**src/rtl/vram_scan_pkg.sv**
```systemverilog
// vram_scan_pkg
//   Shared constants and the RAM-slot FSM encoding for the VRAM scan arbiter.
//   160x120 logical pixels at 4 bpp (3 bits used), 4 pixels per 16-bit word,
//   each logical pixel replicated 4x4 onto a 640x480 screen.
`timescale 1ns/1ps

package vram_scan_pkg;

  localparam int ADDR_W       = 13;
  localparam int DATA_W       = 16;
  localparam int PIX_PER_WORD = 4;
  localparam int PIX_W        = 3;
  localparam int SCALE_LOG2   = 2;
  localparam int H_WORDS      = 40;
  localparam int V_LINES      = 120;
  localparam int VRAM_DEPTH   = H_WORDS * V_LINES;
  localparam int GROUP_LEN    = PIX_PER_WORD << SCALE_LOG2;
  localparam int G_W          = $clog2(GROUP_LEN);
  localparam int PX_IDX_W     = $clog2(PIX_PER_WORD);
  localparam int W_W          = $clog2(H_WORDS);
  localparam int SL_W         = 10;

  typedef enum logic [1:0] {
    IDLE     = 2'd0,
    DISP_RD  = 2'd1,
    DISP_CAP = 2'd2,
    HOST_OP  = 2'd3
  } ram_state_t;

endpackage

```
**src/rtl/vram_pixel_shifter.sv**
```systemverilog
// vram_pixel_shifter
//   Double-buffered word holder (cur/nxt) and group counter that serialises one
//   prefetched VRAM word into GROUP_LEN screen pixels.
// Ports
//   clk, resetn   pixel clock, asynchronous active-low reset
//   line_pre      start of a new active line: restart the group counter
//   pix_active    visible pixel this cycle
//   cap_valid     cap_data holds the next prefetched word
//   cap_data      prefetched word
//   boundary      combinational: first pixel of a group (triggers next fetch)
//   color_px      registered RGB, one clock behind pix_active
//   underrun      sticky: a group started with no prefetched word available
`timescale 1ns/1ps

module vram_pixel_shifter
  import vram_scan_pkg::*;
(
  input  logic              clk,
  input  logic              resetn,
  input  logic              line_pre,
  input  logic              pix_active,
  input  logic              cap_valid,
  input  logic [DATA_W-1:0] cap_data,
  output logic              boundary,
  output logic [PIX_W-1:0]  color_px,
  output logic              underrun
);

  logic [DATA_W-1:0]   cur_reg;
  logic [DATA_W-1:0]   nxt_reg;
  logic                nxt_valid_reg;
  logic                blank_reg;
  logic [G_W-1:0]      g_reg;
  logic [DATA_W-1:0]   word;
  logic [PX_IDX_W-1:0] px_idx;
  logic                black;
  logic [PIX_W-1:0]    pix_arr [PIX_PER_WORD];
  logic [PIX_PER_WORD-1:0] pad_bits_unused;

  assign boundary = pix_active && (g_reg == '0);

  // On the first pixel of a group the new word has not been moved into cur yet,
  // so it is read straight from nxt.
  assign word   = (g_reg == '0) ? nxt_reg : cur_reg;
  assign px_idx = g_reg[G_W-1:SCALE_LOG2];
  // A group that started without a valid word stays black for all its pixels.
  assign black  = (g_reg == '0) ? !nxt_valid_reg : blank_reg;

  for (genvar gi = 0; gi < PIX_PER_WORD; gi++) begin : g_unpack
    assign pix_arr[gi]         = word[4*gi +: PIX_W];
    assign pad_bits_unused[gi] = word[4*gi + PIX_W];
  end

  always_ff @(posedge clk or negedge resetn) begin
    if (!resetn) begin
      cur_reg       <= '0;
      nxt_reg       <= '0;
      nxt_valid_reg <= 1'b0;
      blank_reg     <= 1'b0;
      g_reg         <= '0;
      color_px      <= '0;
      underrun      <= 1'b0;
    end else begin
      if (line_pre)
        g_reg <= '0;
      else if (pix_active)
        g_reg <= g_reg + 1'b1;

      if (boundary) begin
        cur_reg       <= nxt_reg;
        nxt_valid_reg <= 1'b0;
        blank_reg     <= !nxt_valid_reg;
        if (!nxt_valid_reg)
          underrun <= 1'b1;
      end
      // Leftovers from the previous line must never be shown on the new one.
      if (line_pre)
        nxt_valid_reg <= 1'b0;
      if (cap_valid) begin
        nxt_reg       <= cap_data;
        nxt_valid_reg <= 1'b1;
      end

      color_px <= (pix_active && !black) ? pix_arr[px_idx] : '0;
    end
  end

endmodule

```
**src/rtl/vram_scan_arbiter.sv**
```systemverilog
// vram_scan_arbiter
//   Shares one single-port synchronous VRAM between display prefetch and a
//   host port. Display fetches have strict priority; the host uses idle slots.
// Ports
//   clk, resetn          pixel clock, asynchronous active-low reset
//   sof, line_pre        frame / line start pulses from the VGA timing generator
//   pix_active           visible pixel
//   color_px             registered RGB output
//   host_valid/ready/we/addr/wdata   host request handshake (ready = accepted)
//   host_rvalid/rdata    host read return
//   ram_en/we/addr/wdata/rdata       VRAM macro port (rdata 1 clk after read)
//   underrun             sticky prefetch underrun flag
// Build option
//   VRAM_ARB_HOST_RD_EN  defined: host reads supported. Undefined: host is
//                        write-only; reads are accepted and dropped.
`timescale 1ns/1ps

module vram_scan_arbiter
  import vram_scan_pkg::*;
(
  input  logic              clk,
  input  logic              resetn,
  input  logic              sof,
  input  logic              line_pre,
  input  logic              pix_active,
  output logic [PIX_W-1:0]  color_px,
  input  logic              host_valid,
  output logic              host_ready,
  input  logic              host_we,
  input  logic [ADDR_W-1:0] host_addr,
  input  logic [DATA_W-1:0] host_wdata,
  output logic              host_rvalid,
  output logic [DATA_W-1:0] host_rdata,
  output logic              ram_en,
  output logic              ram_we,
  output logic [ADDR_W-1:0] ram_addr,
  output logic [DATA_W-1:0] ram_wdata,
  input  logic [DATA_W-1:0] ram_rdata,
  output logic              underrun
);

`ifdef VRAM_ARB_HOST_RD_EN
  localparam bit HOST_RD = 1'b1;
`else
  localparam bit HOST_RD = 1'b0;
`endif

  ram_state_t        state_reg, state_next;
  logic [SL_W-1:0]   sl_reg;
  logic [SL_W-1:0]   sl_eff;
  logic [SL_W-1:0]   row;
  logic [ADDR_W-1:0] base_reg;
  logic [ADDR_W-1:0] line_base;
  logic [ADDR_W-1:0] fetch_addr;
  logic [W_W-1:0]    w_reg;
  logic              more_words;
  logic              disp_req_reg;
  logic              gen_reg;
  logic              tag_reg;
  logic              boundary;
  logic              cap_valid;
  logic              in_range;
  logic              host_ram;

  // sof takes effect before a coincident line_pre.
  assign sl_eff     = sof ? '0 : sl_reg;
  assign row        = sl_eff >> SCALE_LOG2;
  assign line_base  = ADDR_W'(32'(row) * H_WORDS);
  assign more_words = (32'(w_reg) + 1) < H_WORDS;
  assign fetch_addr = base_reg + ADDR_W'(w_reg);
  assign in_range   = 32'(host_addr) < VRAM_DEPTH;
  assign host_ram   = in_range && (host_we || HOST_RD);

  // A capture is only kept if no line_pre happened since its read was issued
  // (gen toggles per line_pre; tag records gen at read time).
  assign cap_valid  = (state_reg == DISP_CAP) && (tag_reg == gen_reg) && !line_pre;

  always_ff @(posedge clk or negedge resetn) begin
    if (!resetn) begin
      state_reg    <= IDLE;
      sl_reg       <= '0;
      base_reg     <= '0;
      w_reg        <= '0;
      disp_req_reg <= 1'b0;
      gen_reg      <= 1'b0;
      tag_reg      <= 1'b0;
    end else begin
      state_reg <= state_next;
      if (sof)
        sl_reg <= '0;
      if (line_pre) begin
        base_reg <= line_base;
        w_reg    <= '0;
        sl_reg   <= sl_eff + 1'b1;
        gen_reg  <= ~gen_reg;
      end else if (boundary && more_words) begin
        w_reg <= w_reg + 1'b1;
      end
      // A new request wins over the clear issued by the read it would follow.
      if (line_pre || (boundary && more_words))
        disp_req_reg <= 1'b1;
      else if (state_reg == DISP_RD)
        disp_req_reg <= 1'b0;
      if (state_reg == DISP_RD)
        tag_reg <= gen_reg;
    end
  end

  always_comb begin
    state_next = state_reg;
    host_ready = 1'b0;
    ram_en     = 1'b0;
    ram_we     = 1'b0;
    ram_addr   = '0;
    ram_wdata  = '0;
    case (state_reg)
      IDLE: begin
        if (disp_req_reg)
          state_next = DISP_RD;
        else if (host_valid)
          state_next = HOST_OP;
      end
      DISP_RD: begin
        ram_en     = 1'b1;
        ram_addr   = fetch_addr;
        state_next = DISP_CAP;
      end
      DISP_CAP: begin
        if (disp_req_reg)
          state_next = DISP_RD;
        else if (host_valid)
          state_next = HOST_OP;
        else
          state_next = IDLE;
      end
      HOST_OP: begin
        host_ready = 1'b1;
        if (host_ram) begin
          ram_en    = 1'b1;
          ram_we    = host_we;
          ram_addr  = host_addr;
          ram_wdata = host_wdata;
        end
        state_next = disp_req_reg ? DISP_RD : IDLE;
      end
      default: state_next = IDLE;
    endcase
  end

`ifdef VRAM_ARB_HOST_RD_EN
  logic rd_pend_reg;
  logic rd_inr_reg;

  always_ff @(posedge clk or negedge resetn) begin
    if (!resetn) begin
      rd_pend_reg <= 1'b0;
      rd_inr_reg  <= 1'b0;
    end else begin
      rd_pend_reg <= (state_reg == HOST_OP) && !host_we;
      rd_inr_reg  <= in_range;
    end
  end

  // RAM output is already registered; it is valid the cycle after HOST_OP.
  assign host_rvalid = rd_pend_reg;
  assign host_rdata  = (rd_pend_reg && rd_inr_reg) ? ram_rdata : '0;
`else
  assign host_rvalid = 1'b0;
  assign host_rdata  = '0;
`endif

  vram_pixel_shifter u_shifter (
    .clk        (clk),
    .resetn     (resetn),
    .line_pre   (line_pre),
    .pix_active (pix_active),
    .cap_valid  (cap_valid),
    .cap_data   (ram_rdata),
    .boundary   (boundary),
    .color_px   (color_px),
    .underrun   (underrun)
  );

endmodule

```
**config.mk**
```make
export PLATFORM = asap7
export DESIGN_NAME = vram_scan_arbiter
export DESIGN_NICKNAME = d
export VERILOG_FILES = /design/src/rtl/vram_scan_pkg.sv /design/src/rtl/vram_pixel_shifter.sv /design/src/rtl/vram_scan_arbiter.sv
export SDC_FILE = /design/constraint.sdc
export NUM_CORES = 1
export LEC_CHECK = 0
export BUFFER_PORTS_ARGS = -buffer_cell BUFx4_ASAP7_75t_R
export CORE_UTILIZATION = 54
export CORNER = BC
export CTS_CLUSTER_SIZE = 40
export DETAILED_ROUTE_END_ITERATION = 10
export HOLD_SLACK_MARGIN = 6.0
export PLACE_DENSITY = 0.9
export SLEW_MARGIN = 10
export SYNTH_ARGS = -nofsm -noshare
export SYNTH_HDL_FRONTEND = slang
export SYNTH_HIERARCHICAL = 1
export SYNTH_MINIMUM_KEEP_SIZE = 0
export SYNTH_SLANG_ARGS = --single-unit
```
**constraint.sdc**
```tcl
# times in ps, capacitances in fF
create_clock -name clk -period 260 [get_ports clk]
set_input_delay 13 -clock clk [delete_from_list [all_inputs] [get_ports clk]]
set_output_delay 13 -clock clk [all_outputs]
set_load 0.5 [all_outputs]
```
==> flow_metrics.tcl, run 1 <==
set metrics [dict create \
    finalHoldViolations 0 \
    final_cell_mix "BUFx4 (92), DFFASRHQNx1 (65), TIEHIx1 (65)" \
    synth-seq-area-share_pct 39.8 \
    nFillCells 495 \
    stdcell_count 710 \
    arrival_ps 240 \
    ios 105 \
    startpoint_type "register" \
    ant_nets 0 \
    core_area_um2 112 \
    cts-root-buf "BUFx4" \
    peakVddDrop_uv 9000 \
    hpwl_um 884 \
    htree_levels 3 \
    whs_path_depth 4 \
    grt_overflow 0 \
    min_path_type "in -> reg" \
    numCtsBuffers 9 \
    required_ps 247 \
    synth_top_area_share_pct 39.8 \
    grt_max_degree 66 \
    ys.flop_type "DFFASRHQNx1" \
    grt_pass1_wl_mm 2.03 \
    start_util_pct 55.3 \
    fin_crit_sh_pct 97.5 \
    layout_commonest_cell "BUFx4" \
    final_max_slew_viol_count 0 \
    vias 4571 \
    path_clk_slew_ps 19 \
    use_m4_pct 2.73 \
    synth_top_cell_by_area "DFFASRHQNx1" \
    grt_most_used_layer "M2" \
    path_class "reg -> out" \
    fmax_mhz 3950 \
    crit_path_end_kind "primary output" \
    fp.dieH_um 12.7 \
    use_m2_pct 21.5 \
    cts_buffer_depth 2 \
    critPathMaxFanout 5 \
    dp_cells 645 \
    syn_avg_cell_area_um2 0.140 \
    port_buffers 83 \
    setup_viol 0 \
    diodes 0 \
    tightestPinTransition_ps 220 \
    wire_per_inst_um 1.73 \
    min_period_ps 253 \
    ctsResizeCount 0 \
    grt_use_m3_pct 19.4 \
    slew_headroom_pct 31.3 \
    dieArea_um2 162 \
    finalClockSkew_ps 3.13 \
    viasPerCell 6.44 \
    grtUsageTotal_pct 9.35 \
    leakage_nw 43.4 \
    synthCells 441 \
    drt_iter0_markers 77 \
    reg2reg_depth 7 \
    fin_setup_tns_ps 0 \
    syn_to_final_growth_pct 26.6 \
    drv_cap 0 \
    rsz0062_at_grt "no" \
    cts_sinks 65 \
    die_w_um 12.7 \
    clock_latency_ps 47 \
    synthTopCellsByArea "DFFASRHQNx1 (40%), XNOR2x2 (4.9%), BUFx2 (4.0%), AND2x2 (3.8%), AO21x1 (3.7%)" \
    drc 0 \
    final_layout_size_suffix_gt1_share_pct 42.7 \
    gp_congestion 0.540 \
    ys_types 42 \
    cts_tree "built" \
    ys_warn_count 33 \
    rows 39 \
    pwr_density_cell_nw_per_um2 16500 \
    synthesis.area_um2 62.0 \
    outcome "finished clean" \
    wirelength_mm 1.23 \
    synth-async-reset-ratio_pct 100 \
    ys_seq_elements 65 \
    nets 680 \
    drt_first_pass_iters 3 \
    grt_pass1_vias 4295 \
]
-- per-layer routing --
metal,up-vias,wire length [µm],share of wire (%)
M5,0,27,2.2
M3,296,626,51
M7,-,0,0
M4,30,127,10
M1,1747,-,-
M6,0,0,0
M2,2498,447,36
-- worst max-delay path, cell delays in order (launching register included) --
cell,delay [ps]
DFFASRHQNx1,54
OA31x2,22
OA31x2,22
OR5x1,33
XOR2x2,27
AO32x1,17
BUFx4,18
-- kinds of logic after synthesis --
group / Yosys count / share of synthesized area, %
compound gates: 94 / 17.1
xor+xnor: 32 / 8.45
fa+ha+maj: 4 / 0.965
buf+inv: 88 / 10.4
flops: 65 / 39.8
other cells: 3 / 0.212
simple gates: 155 / 23.1
-- where the power goes --
part | switching, W | internal (W) | leakage, nW
logic | 0.000205 | 0.000287 | 34.8
registers | 0.0000802 | 0.000437 | 7.26
clock network | 0.000159 | 0.000126 | 1.36
total | 0.000444 | 0.000849 | 43.4
-- cells in the mapped netlist, drive strengths merged (12+ instances only) --
master / n
NOR2: 27
AO21: 26
AND2: 29
OR2: 12
INV: 38
OR3: 17
BUF: 50
OR4: 14
XNOR2: 26
AND3: 17
OA21: 19
DFFASRHQN: 65
NAND2: 26
-- stage by stage --
stage	area (µm²)	util (%)	setup slack, ps	total power [W]	hold slack [ps]
final	78.5	70.0	6.54	0.00129	7.68
after global routing	78.5	70.0	0.448	0.00133	6.41
after CTS	78.5	70.0	1.87	0.00129	7.66
after detailed placement	72.7	64.9	32.6	0.000959	32.5
after global placement	72.7	64.9	34.8	0.000950	32.4
after floorplan	65.4	-	38.6	0.000852	-3.90
-- final cells by class --
| cell class | instances | area (µm²) | area share [%] |
|---|---|---|---|
| Multi-Input combinational cell | 285 | 30.7 | 39.2 |
| Sequential cell | 65 | 24.6 | 31.4 |
| Timing Repair Buffer | 146 | 13.4 | 17.0 |
| Tie cell | 82 | 3.59 | 4.57 |
| Tap cell | 78 | 2.27 | 2.90 |
| Inverter | 38 | 1.72 | 2.19 |
| Clock buffer | 10 | 1.15 | 1.47 |
| Clock inverter | 6 | 0.991 | 1.26 |
-- final timing paths --
check	from	to	slack, ps
min in group asynchronous	resetn	u_shifter/nxt_reg[4]	30
setup / recovery	w_reg[4]	ram_addr[10]	7
max in group asynchronous	resetn	base_reg[11]	180
setup reg to reg	u_shifter/g_reg[3]	w_reg[4]	24
hold / removal	host_valid	state_reg[0]	8
hold reg to reg	u_shifter/cur_reg[8]	u_shifter/cur_reg[8]	40
-- repair_timing --
action	4_1_cts	5_1_grt
setup buffers	6	0
hold buffers	43	0
pin swaps	1	1
cloned	0	0
setup endpoints to repair	1	1
hold endpoints to repair	97	0
No activity file was read; power rests on OpenSTA's default activity.
==> run 2: changes to the inputs <==
--- a/config.mk
+++ b/config.mk
@@ -6,12 +6,12 @@
 export NUM_CORES = 1
 export LEC_CHECK = 0
 export BUFFER_PORTS_ARGS = -buffer_cell BUFx4_ASAP7_75t_R
-export CORE_UTILIZATION = 54
+export CORE_UTILIZATION = 51
 export CORNER = BC
 export CTS_CLUSTER_SIZE = 40
 export DETAILED_ROUTE_END_ITERATION = 10
 export HOLD_SLACK_MARGIN = 6.0
-export PLACE_DENSITY = 0.9
+export PLACE_DENSITY = 0.89
 export SLEW_MARGIN = 10
 export SYNTH_ARGS = -nofsm -noshare
 export SYNTH_HDL_FRONTEND = slang
==> constraint.sdc (replaced) <==
# times in ps, capacitances in fF
create_clock -name clk -period 227 [get_ports clk]
set_input_delay 11.35 -clock clk [delete_from_list [all_inputs] [get_ports clk]]
set_output_delay 11.35 -clock clk [all_outputs]
set_load 0.5 [all_outputs]
==> run 2 against run 1 <==
Effect of this change:
- the flow now finishes with violations (setup timing)
- clock power increased by 14%
- first-iteration DRC count increased by 35%
- flip-flop and latch count unchanged
- sequential share of layout area decreased by 0.71 points
- global-route usage decreased by 0.16 points
- die area increased by 5.0%
- sequential power increased by 15%
- power increased by 16%
- critical path type unchanged
- largest cell class unchanged
==> flow_metrics.tcl, run 2 (synthesis results as in run 1) <==
set metrics [dict create \
    die_w_um 13.0 \
    numCtsBuffers 9 \
    holdPathEnd "w_reg[5]" \
    drt_iter0_markers 104 \
    finalClockSkew_ps 2.99 \
    crit_cells 6 \
    grt_pass1_wl_mm 2.04 \
    final_layout_size_suffix_gt1_share_pct 44.4 \
    min_path_type "in -> reg" \
    ant_nets 0 \
    r2r-start "sl_reg[7]" \
    final_cell_mix "BUFx4 (80), DFFASRHQNx1 (65), TIEHIx1 (65)" \
    design_area_um2 80.3 \
    fmax_mhz 4010 \
    critPathMaxFanout 5 \
    viasPerCell 6.36 \
    rsz0062_at_grt "yes" \
    wirelength_mm 1.26 \
    finalPower_w 0.00150 \
    nFillCells 522 \
    reg2reg_depth 5 \
    startpoint_type "register" \
    wire_per_inst_um 1.73 \
    min_from "line_pre" \
    drc 0 \
    syn_to_final_growth_pct 29.6 \
    whs_path_depth 4 \
    placed_cell_area_um2 73.6 \
    outcome "complete, but fails checks" \
    crit_chain "OA31x2 > OA31x2 > OR5x1 > XOR2x2 > AO32x1 > BUFx4f" \
    pwr_density_cell_nw_per_um2 18600 \
    crit_slowest_cell "DFFASRHQNx1" \
    nets 696 \
    gp_congestion 0.532 \
    path_clk_slew_ps 18 \
    wl_m3_um 649 \
    min_period_ps 249 \
    leakage_nw 46.1 \
    fp.dieH_um 13.0 \
    start_util_pct 52.3 \
    ff2ff_setup_slack_ps 20 \
    slew_headroom_pct 20.4 \
    fin_crit_sh_pct 110 \
    cts_tree "built" \
    rows 40 \
    multi_input_area_um2 31.2 \
    diodes 0 \
    final_max_slew_viol_count 0 \
    arrival_ps 238 \
    cts-root-buf "BUFx4" \
    htree_levels 3 \
    ios 105 \
    layout_commonest_cell "BUFx4" \
    path_class "reg -> out" \
    drt_first_pass_iters 4 \
    vias 4633 \
    dieArea_um2 170 \
    finalHoldViolations 0 \
    grt_max_degree 66 \
    tightestPinTransition_ps 255 \
    grtUsageTotal_pct 9.18 \
    setup_ws_ps -22.5 \
    drt-m2-wl_um 431 \
    wl_m4_um 145 \
    required_ps 216 \
    grt_pass1_vias 4438 \
    crit_path_end_kind "primary output" \
    cts_buffer_depth 2 \
    area.sequential_um2 24.6 \
    r2r-end "base_reg[12]" \
    cpPeakStageDelay_ps 55 \
    peakVddDrop_uv 7600 \
    port_buffers 83 \
    cp.buffers_inverters 1 \
    violations "setup timing" \
    drv_cap 0 \
    hpwl_um 904 \
    clock_latency_ps 47 \
    cts_sinks 65 \
    crit_family "compound AO/OA/AOI/OAI gates" \
    core_area_um2 118 \
    setup_viol 8 \
    crit_path_frequent_cell "OA31x2" \
    grt_overflow 0 \
]
## run 2: metrics by stage
step                TNS [ps]  std cells  setup slack, ps  utilization (%)  hold slack (ps)
floorplan                  0        520             5.65                -            -5.55
global placement           0        656             19.9             62.2             30.8
detailed placement         0        656             18.1             62.2             30.9
CTS                     -103        724            -22.2             67.4             6.04
global route            -175        728            -27.6             67.8             9.09
finish                  -112        728            -22.5             67.8             11.3
## run 2: how the worst max path moves through the flow
stage	start	end	slack (ps)
after global routing	w_reg[4]	ram_addr[10]	-28
after detailed placement	base_reg[3]	ram_addr[10]	18
after CTS	w_reg[4]	ram_addr[5]	-22
final	w_reg[4]	ram_addr[10]	-22
after floorplan	u_shifter/g_reg[0]	w_reg[4]	6
after global placement	base_reg[3]	ram_addr[10]	20
## run 2: layout make-up
cell class	count	share of cell area [%]
Clock inverter	6	0.999
Tie cell	82	4.47
Timing Repair Buffer	159	18.5
Inverter	38	2.14
Sequential cell	65	30.7
Clock buffer	10	1.43
Multi-Input combinational cell	288	38.8
Tap cell	80	2.91
## run 2: layer usage
| layer | track usage (%) | vias up | part of all wire [%] |
|---|---|---|---|
| M3 | 19.4 | 301 | 52 |
| M5 | 2.79 | 0 | 2.6 |
| M4 | 3.16 | 33 | 12 |
| M6 | 0 | 0 | 0 |
| M7 | 0 | - | 0 |
| M2 | 19.5 | 2513 | 34 |
| M1 | - | 1786 | - |
## run 2: where the power goes
part	internal, W	switching (W)	total [W]
logic	0.000338	0.000241	0.000579
registers	0.000501	0.0000915	0.000592
clock network	0.000144	0.000181	0.000325
total	0.000983	0.000514	0.00150
## run 2: timing repair
action / 4_1_cts / 5_1_grt
endpoints found under the setup margin: 30 / 27
pin swaps: 19 / 15
gates resized for setup: 11 / 6
cloned: 2 / 1
hold endpoints to repair: 96 / 3
setup buffers: 6 / 1
hold buffers: 44 / 2
## run 2: worst min-delay path: cells and delay by family
family | cells | cell delay (ps)
buffers and inverters | 3 | 48
AOI/OAI and AO/OA | 1 | 9
==> run 3: changes to the inputs <==
--- a/config.mk
+++ b/config.mk
@@ -6,12 +6,12 @@
 export NUM_CORES = 1
 export LEC_CHECK = 0
 export BUFFER_PORTS_ARGS = -buffer_cell BUFx4_ASAP7_75t_R
-export CORE_UTILIZATION = 51
+export CORE_UTILIZATION = 38
 export CORNER = BC
 export CTS_CLUSTER_SIZE = 40
 export DETAILED_ROUTE_END_ITERATION = 10
 export HOLD_SLACK_MARGIN = 6.0
-export PLACE_DENSITY = 0.89
+export PLACE_DENSITY = 0.73
 export SLEW_MARGIN = 10
 export SYNTH_ARGS = -nofsm -noshare
 export SYNTH_HDL_FRONTEND = slang
==> run 3 against run 2 <==
Effect of this change:
- the flow still finishes with violations (setup timing)
- final area fell by 0.11%
- clock power barely moved
- clock skew rose by 0.10 ps
- wire length fell by 3.2%
- first-iteration DRC count fell by 1.9%
- largest power group unchanged
- power fell by 0.38%
- setup slack improved by 4.0 ps
- via count fell by 1.2%
- register-to-register slack barely moved
- flip-flop and latch count did not move
==> flow_metrics.tcl, run 3 (synthesis results as in run 1) <==
set metrics [dict create \
    min_path_type "in -> reg" \
    die_w_um 14.8 \
    area.sequential_um2 24.6 \
    fin_util_pct 50.9 \
    viasPerCell 6.22 \
    path_class "reg -> out" \
    dieArea_um2 218 \
    wl_m3_um 584 \
    pwr_density_cell_nw_per_um2 18600 \
    grtUsageTotal_pct 6.84 \
    syn_to_final_growth_pct 29.4 \
    numCtsBuffers 9 \
    nFillCells 779 \
    ff2ff_setup_slack_ps 19 \
    drv_cap 0 \
    wire_per_inst_um 1.66 \
    hpwl_um 902 \
    drc 0 \
    core_area_um2 158 \
    wirelength_mm 1.22 \
    min_from "pix_active" \
    outcome "complete, but fails checks" \
    cts_tree "built" \
    grt_max_degree 66 \
    arrival_ps 234 \
    drt-m2-wl_um 452 \
    setup.worst_path.end "ram_addr[10]" \
    min_period_ps 246 \
    tightestPinTransition_ps 223 \
    finalClockSkew_ps 3.09 \
    ant_nets 0 \
    path_clk_slew_ps 19 \
    place_ws_ps 17.6 \
    drt_iter0_markers 102 \
    cts_sinks 65 \
    setup_viol 8 \
    reg2reg_depth 6 \
    r2r-start "sl_reg[5]" \
    slew_headroom_pct 30.3 \
    r2r-end "base_reg[12]" \
    wl_m4_um 145 \
    peakVddDrop_uv 4700 \
    violations "setup timing" \
    ios 105 \
    start_util_pct 39.3 \
    nets 692 \
    crit_path_end_kind "primary output" \
    finalHoldViolations 0 \
    startpoint_type "register" \
    whs_path_depth 4 \
    port_buffers 83 \
    clock_latency_ps 47 \
    grt_pass1_vias 4235 \
    grt_pass1_wl_mm 1.97 \
    final_cell_mix "BUFx4 (84), DFFASRHQNx1 (65), TIEHIx1 (65)" \
    required_ps 216 \
    diodes 0 \
    fp.dieH_um 14.8 \
    cts_buffer_depth 2 \
    layout_commonest_cell "BUFx4" \
    setup_ws_ps -18.5 \
    grt_overflow 0 \
    vias 4577 \
    rows 46 \
    fin_crit_sh_pct 108 \
    leakage_nw 45.2 \
    drt_first_pass_iters 4 \
    multi_input_area_um2 31.0 \
    cts-root-buf "BUFx4" \
    critPathMaxFanout 5 \
    gp_congestion 0.556 \
    startpoint "w_reg[4]" \
    fmax_mhz 4070 \
    final_layout_size_suffix_gt1_share_pct 43.9 \
    htree_levels 3 \
    fin_setup_tns_ps -84.0 \
    final_max_slew_viol_count 0 \
    rsz0062_at_grt "yes" \
]
run 3: changes by cell type in the layout (fill, tap and decap cells not counted), sizes merged:
| cell | previous run | this run |
|---|---|---|
| BUF | 169 | 166 |
| CKINVDC | 1 | 2 |
| INV | 43 | 42 |
| OA211 | 13 | 12 |
run 3: through the flow:
step | hold WS, ps | area [µm²] | power, W | instances
floorplan | -5.55 | 65.4 | 0.000976 | 520
global placement | 30.8 | 73.8 | 0.00109 | 667
detailed placement | 31.0 | 73.8 | 0.00110 | 667
CTS | 7.66 | 79.8 | 0.00149 | 733
global route | 8.27 | 80.2 | 0.00154 | 736
finish | 8.64 | 80.2 | 0.00149 | 736
run 3: how the worst min path moves through the flow:
stage               slack [ps]                    end
floorplan                   -6           base_reg[10]
global placement            31   u_shifter/nxt_reg[1]
detailed placement          31  u_shifter/nxt_reg[14]
CTS                          8  u_shifter/cur_reg[10]
global route                 8   u_shifter/cur_reg[5]
finish                       9   u_shifter/cur_reg[8]
run 3: worst max-delay path, stage by stage (launching register included):
cell and delay (ps):
DFFASRHQNx1 53, OA31x2 22, OA31x2 22, OR5x1 32, XOR2x2 25, AO32x1 19
BUFx4f 13
run 3: repair_timing:
item | in CTS | in global routing
resized for setup | 7 | 2
cloned | 1 | 1
endpoints found under the hold margin | 98 | 0
hold buffers | 44 | 0
setup endpoints to repair | 30 | 13
pin swaps | 12 | 8
setup buffers | 5 | 2
run 3: final cells by class:
class / instances / share of cell area, %
multi-input combinational: 287 / 38.7
tie: 82 / 4.47
clock inverter: 6 / 1.24
timing repair buffer: 156 / 17.9
inverter: 38 / 2.15
sequential: 65 / 30.7
tap: 92 / 3.35
clock buffer: 10 / 1.44
run 3: power breakdown:
part           leakage (nW)  total (W)  internal (W)  switching [W]
combinational          36.6   0.000573      0.000337       0.000236
sequential             7.26   0.000590      0.000500      0.0000894
clock                  1.36   0.000328      0.000144       0.000184
total                  45.2    0.00149      0.000981       0.000510
run 3: per-layer routing:
| layer | track usage, % | share of wire [%] | vias up |
|---|---|---|---|
| M1 | - | - | 1775 |
| M2 | 15.6 | 37 | 2514 |
| M3 | 13.6 | 48 | 251 |
| M4 | 2.08 | 12 | 37 |
| M5 | 2.21 | 3.1 | 0 |
| M6 | 0 | 0 | 0 |
| M7 | 0 | 0 | - |
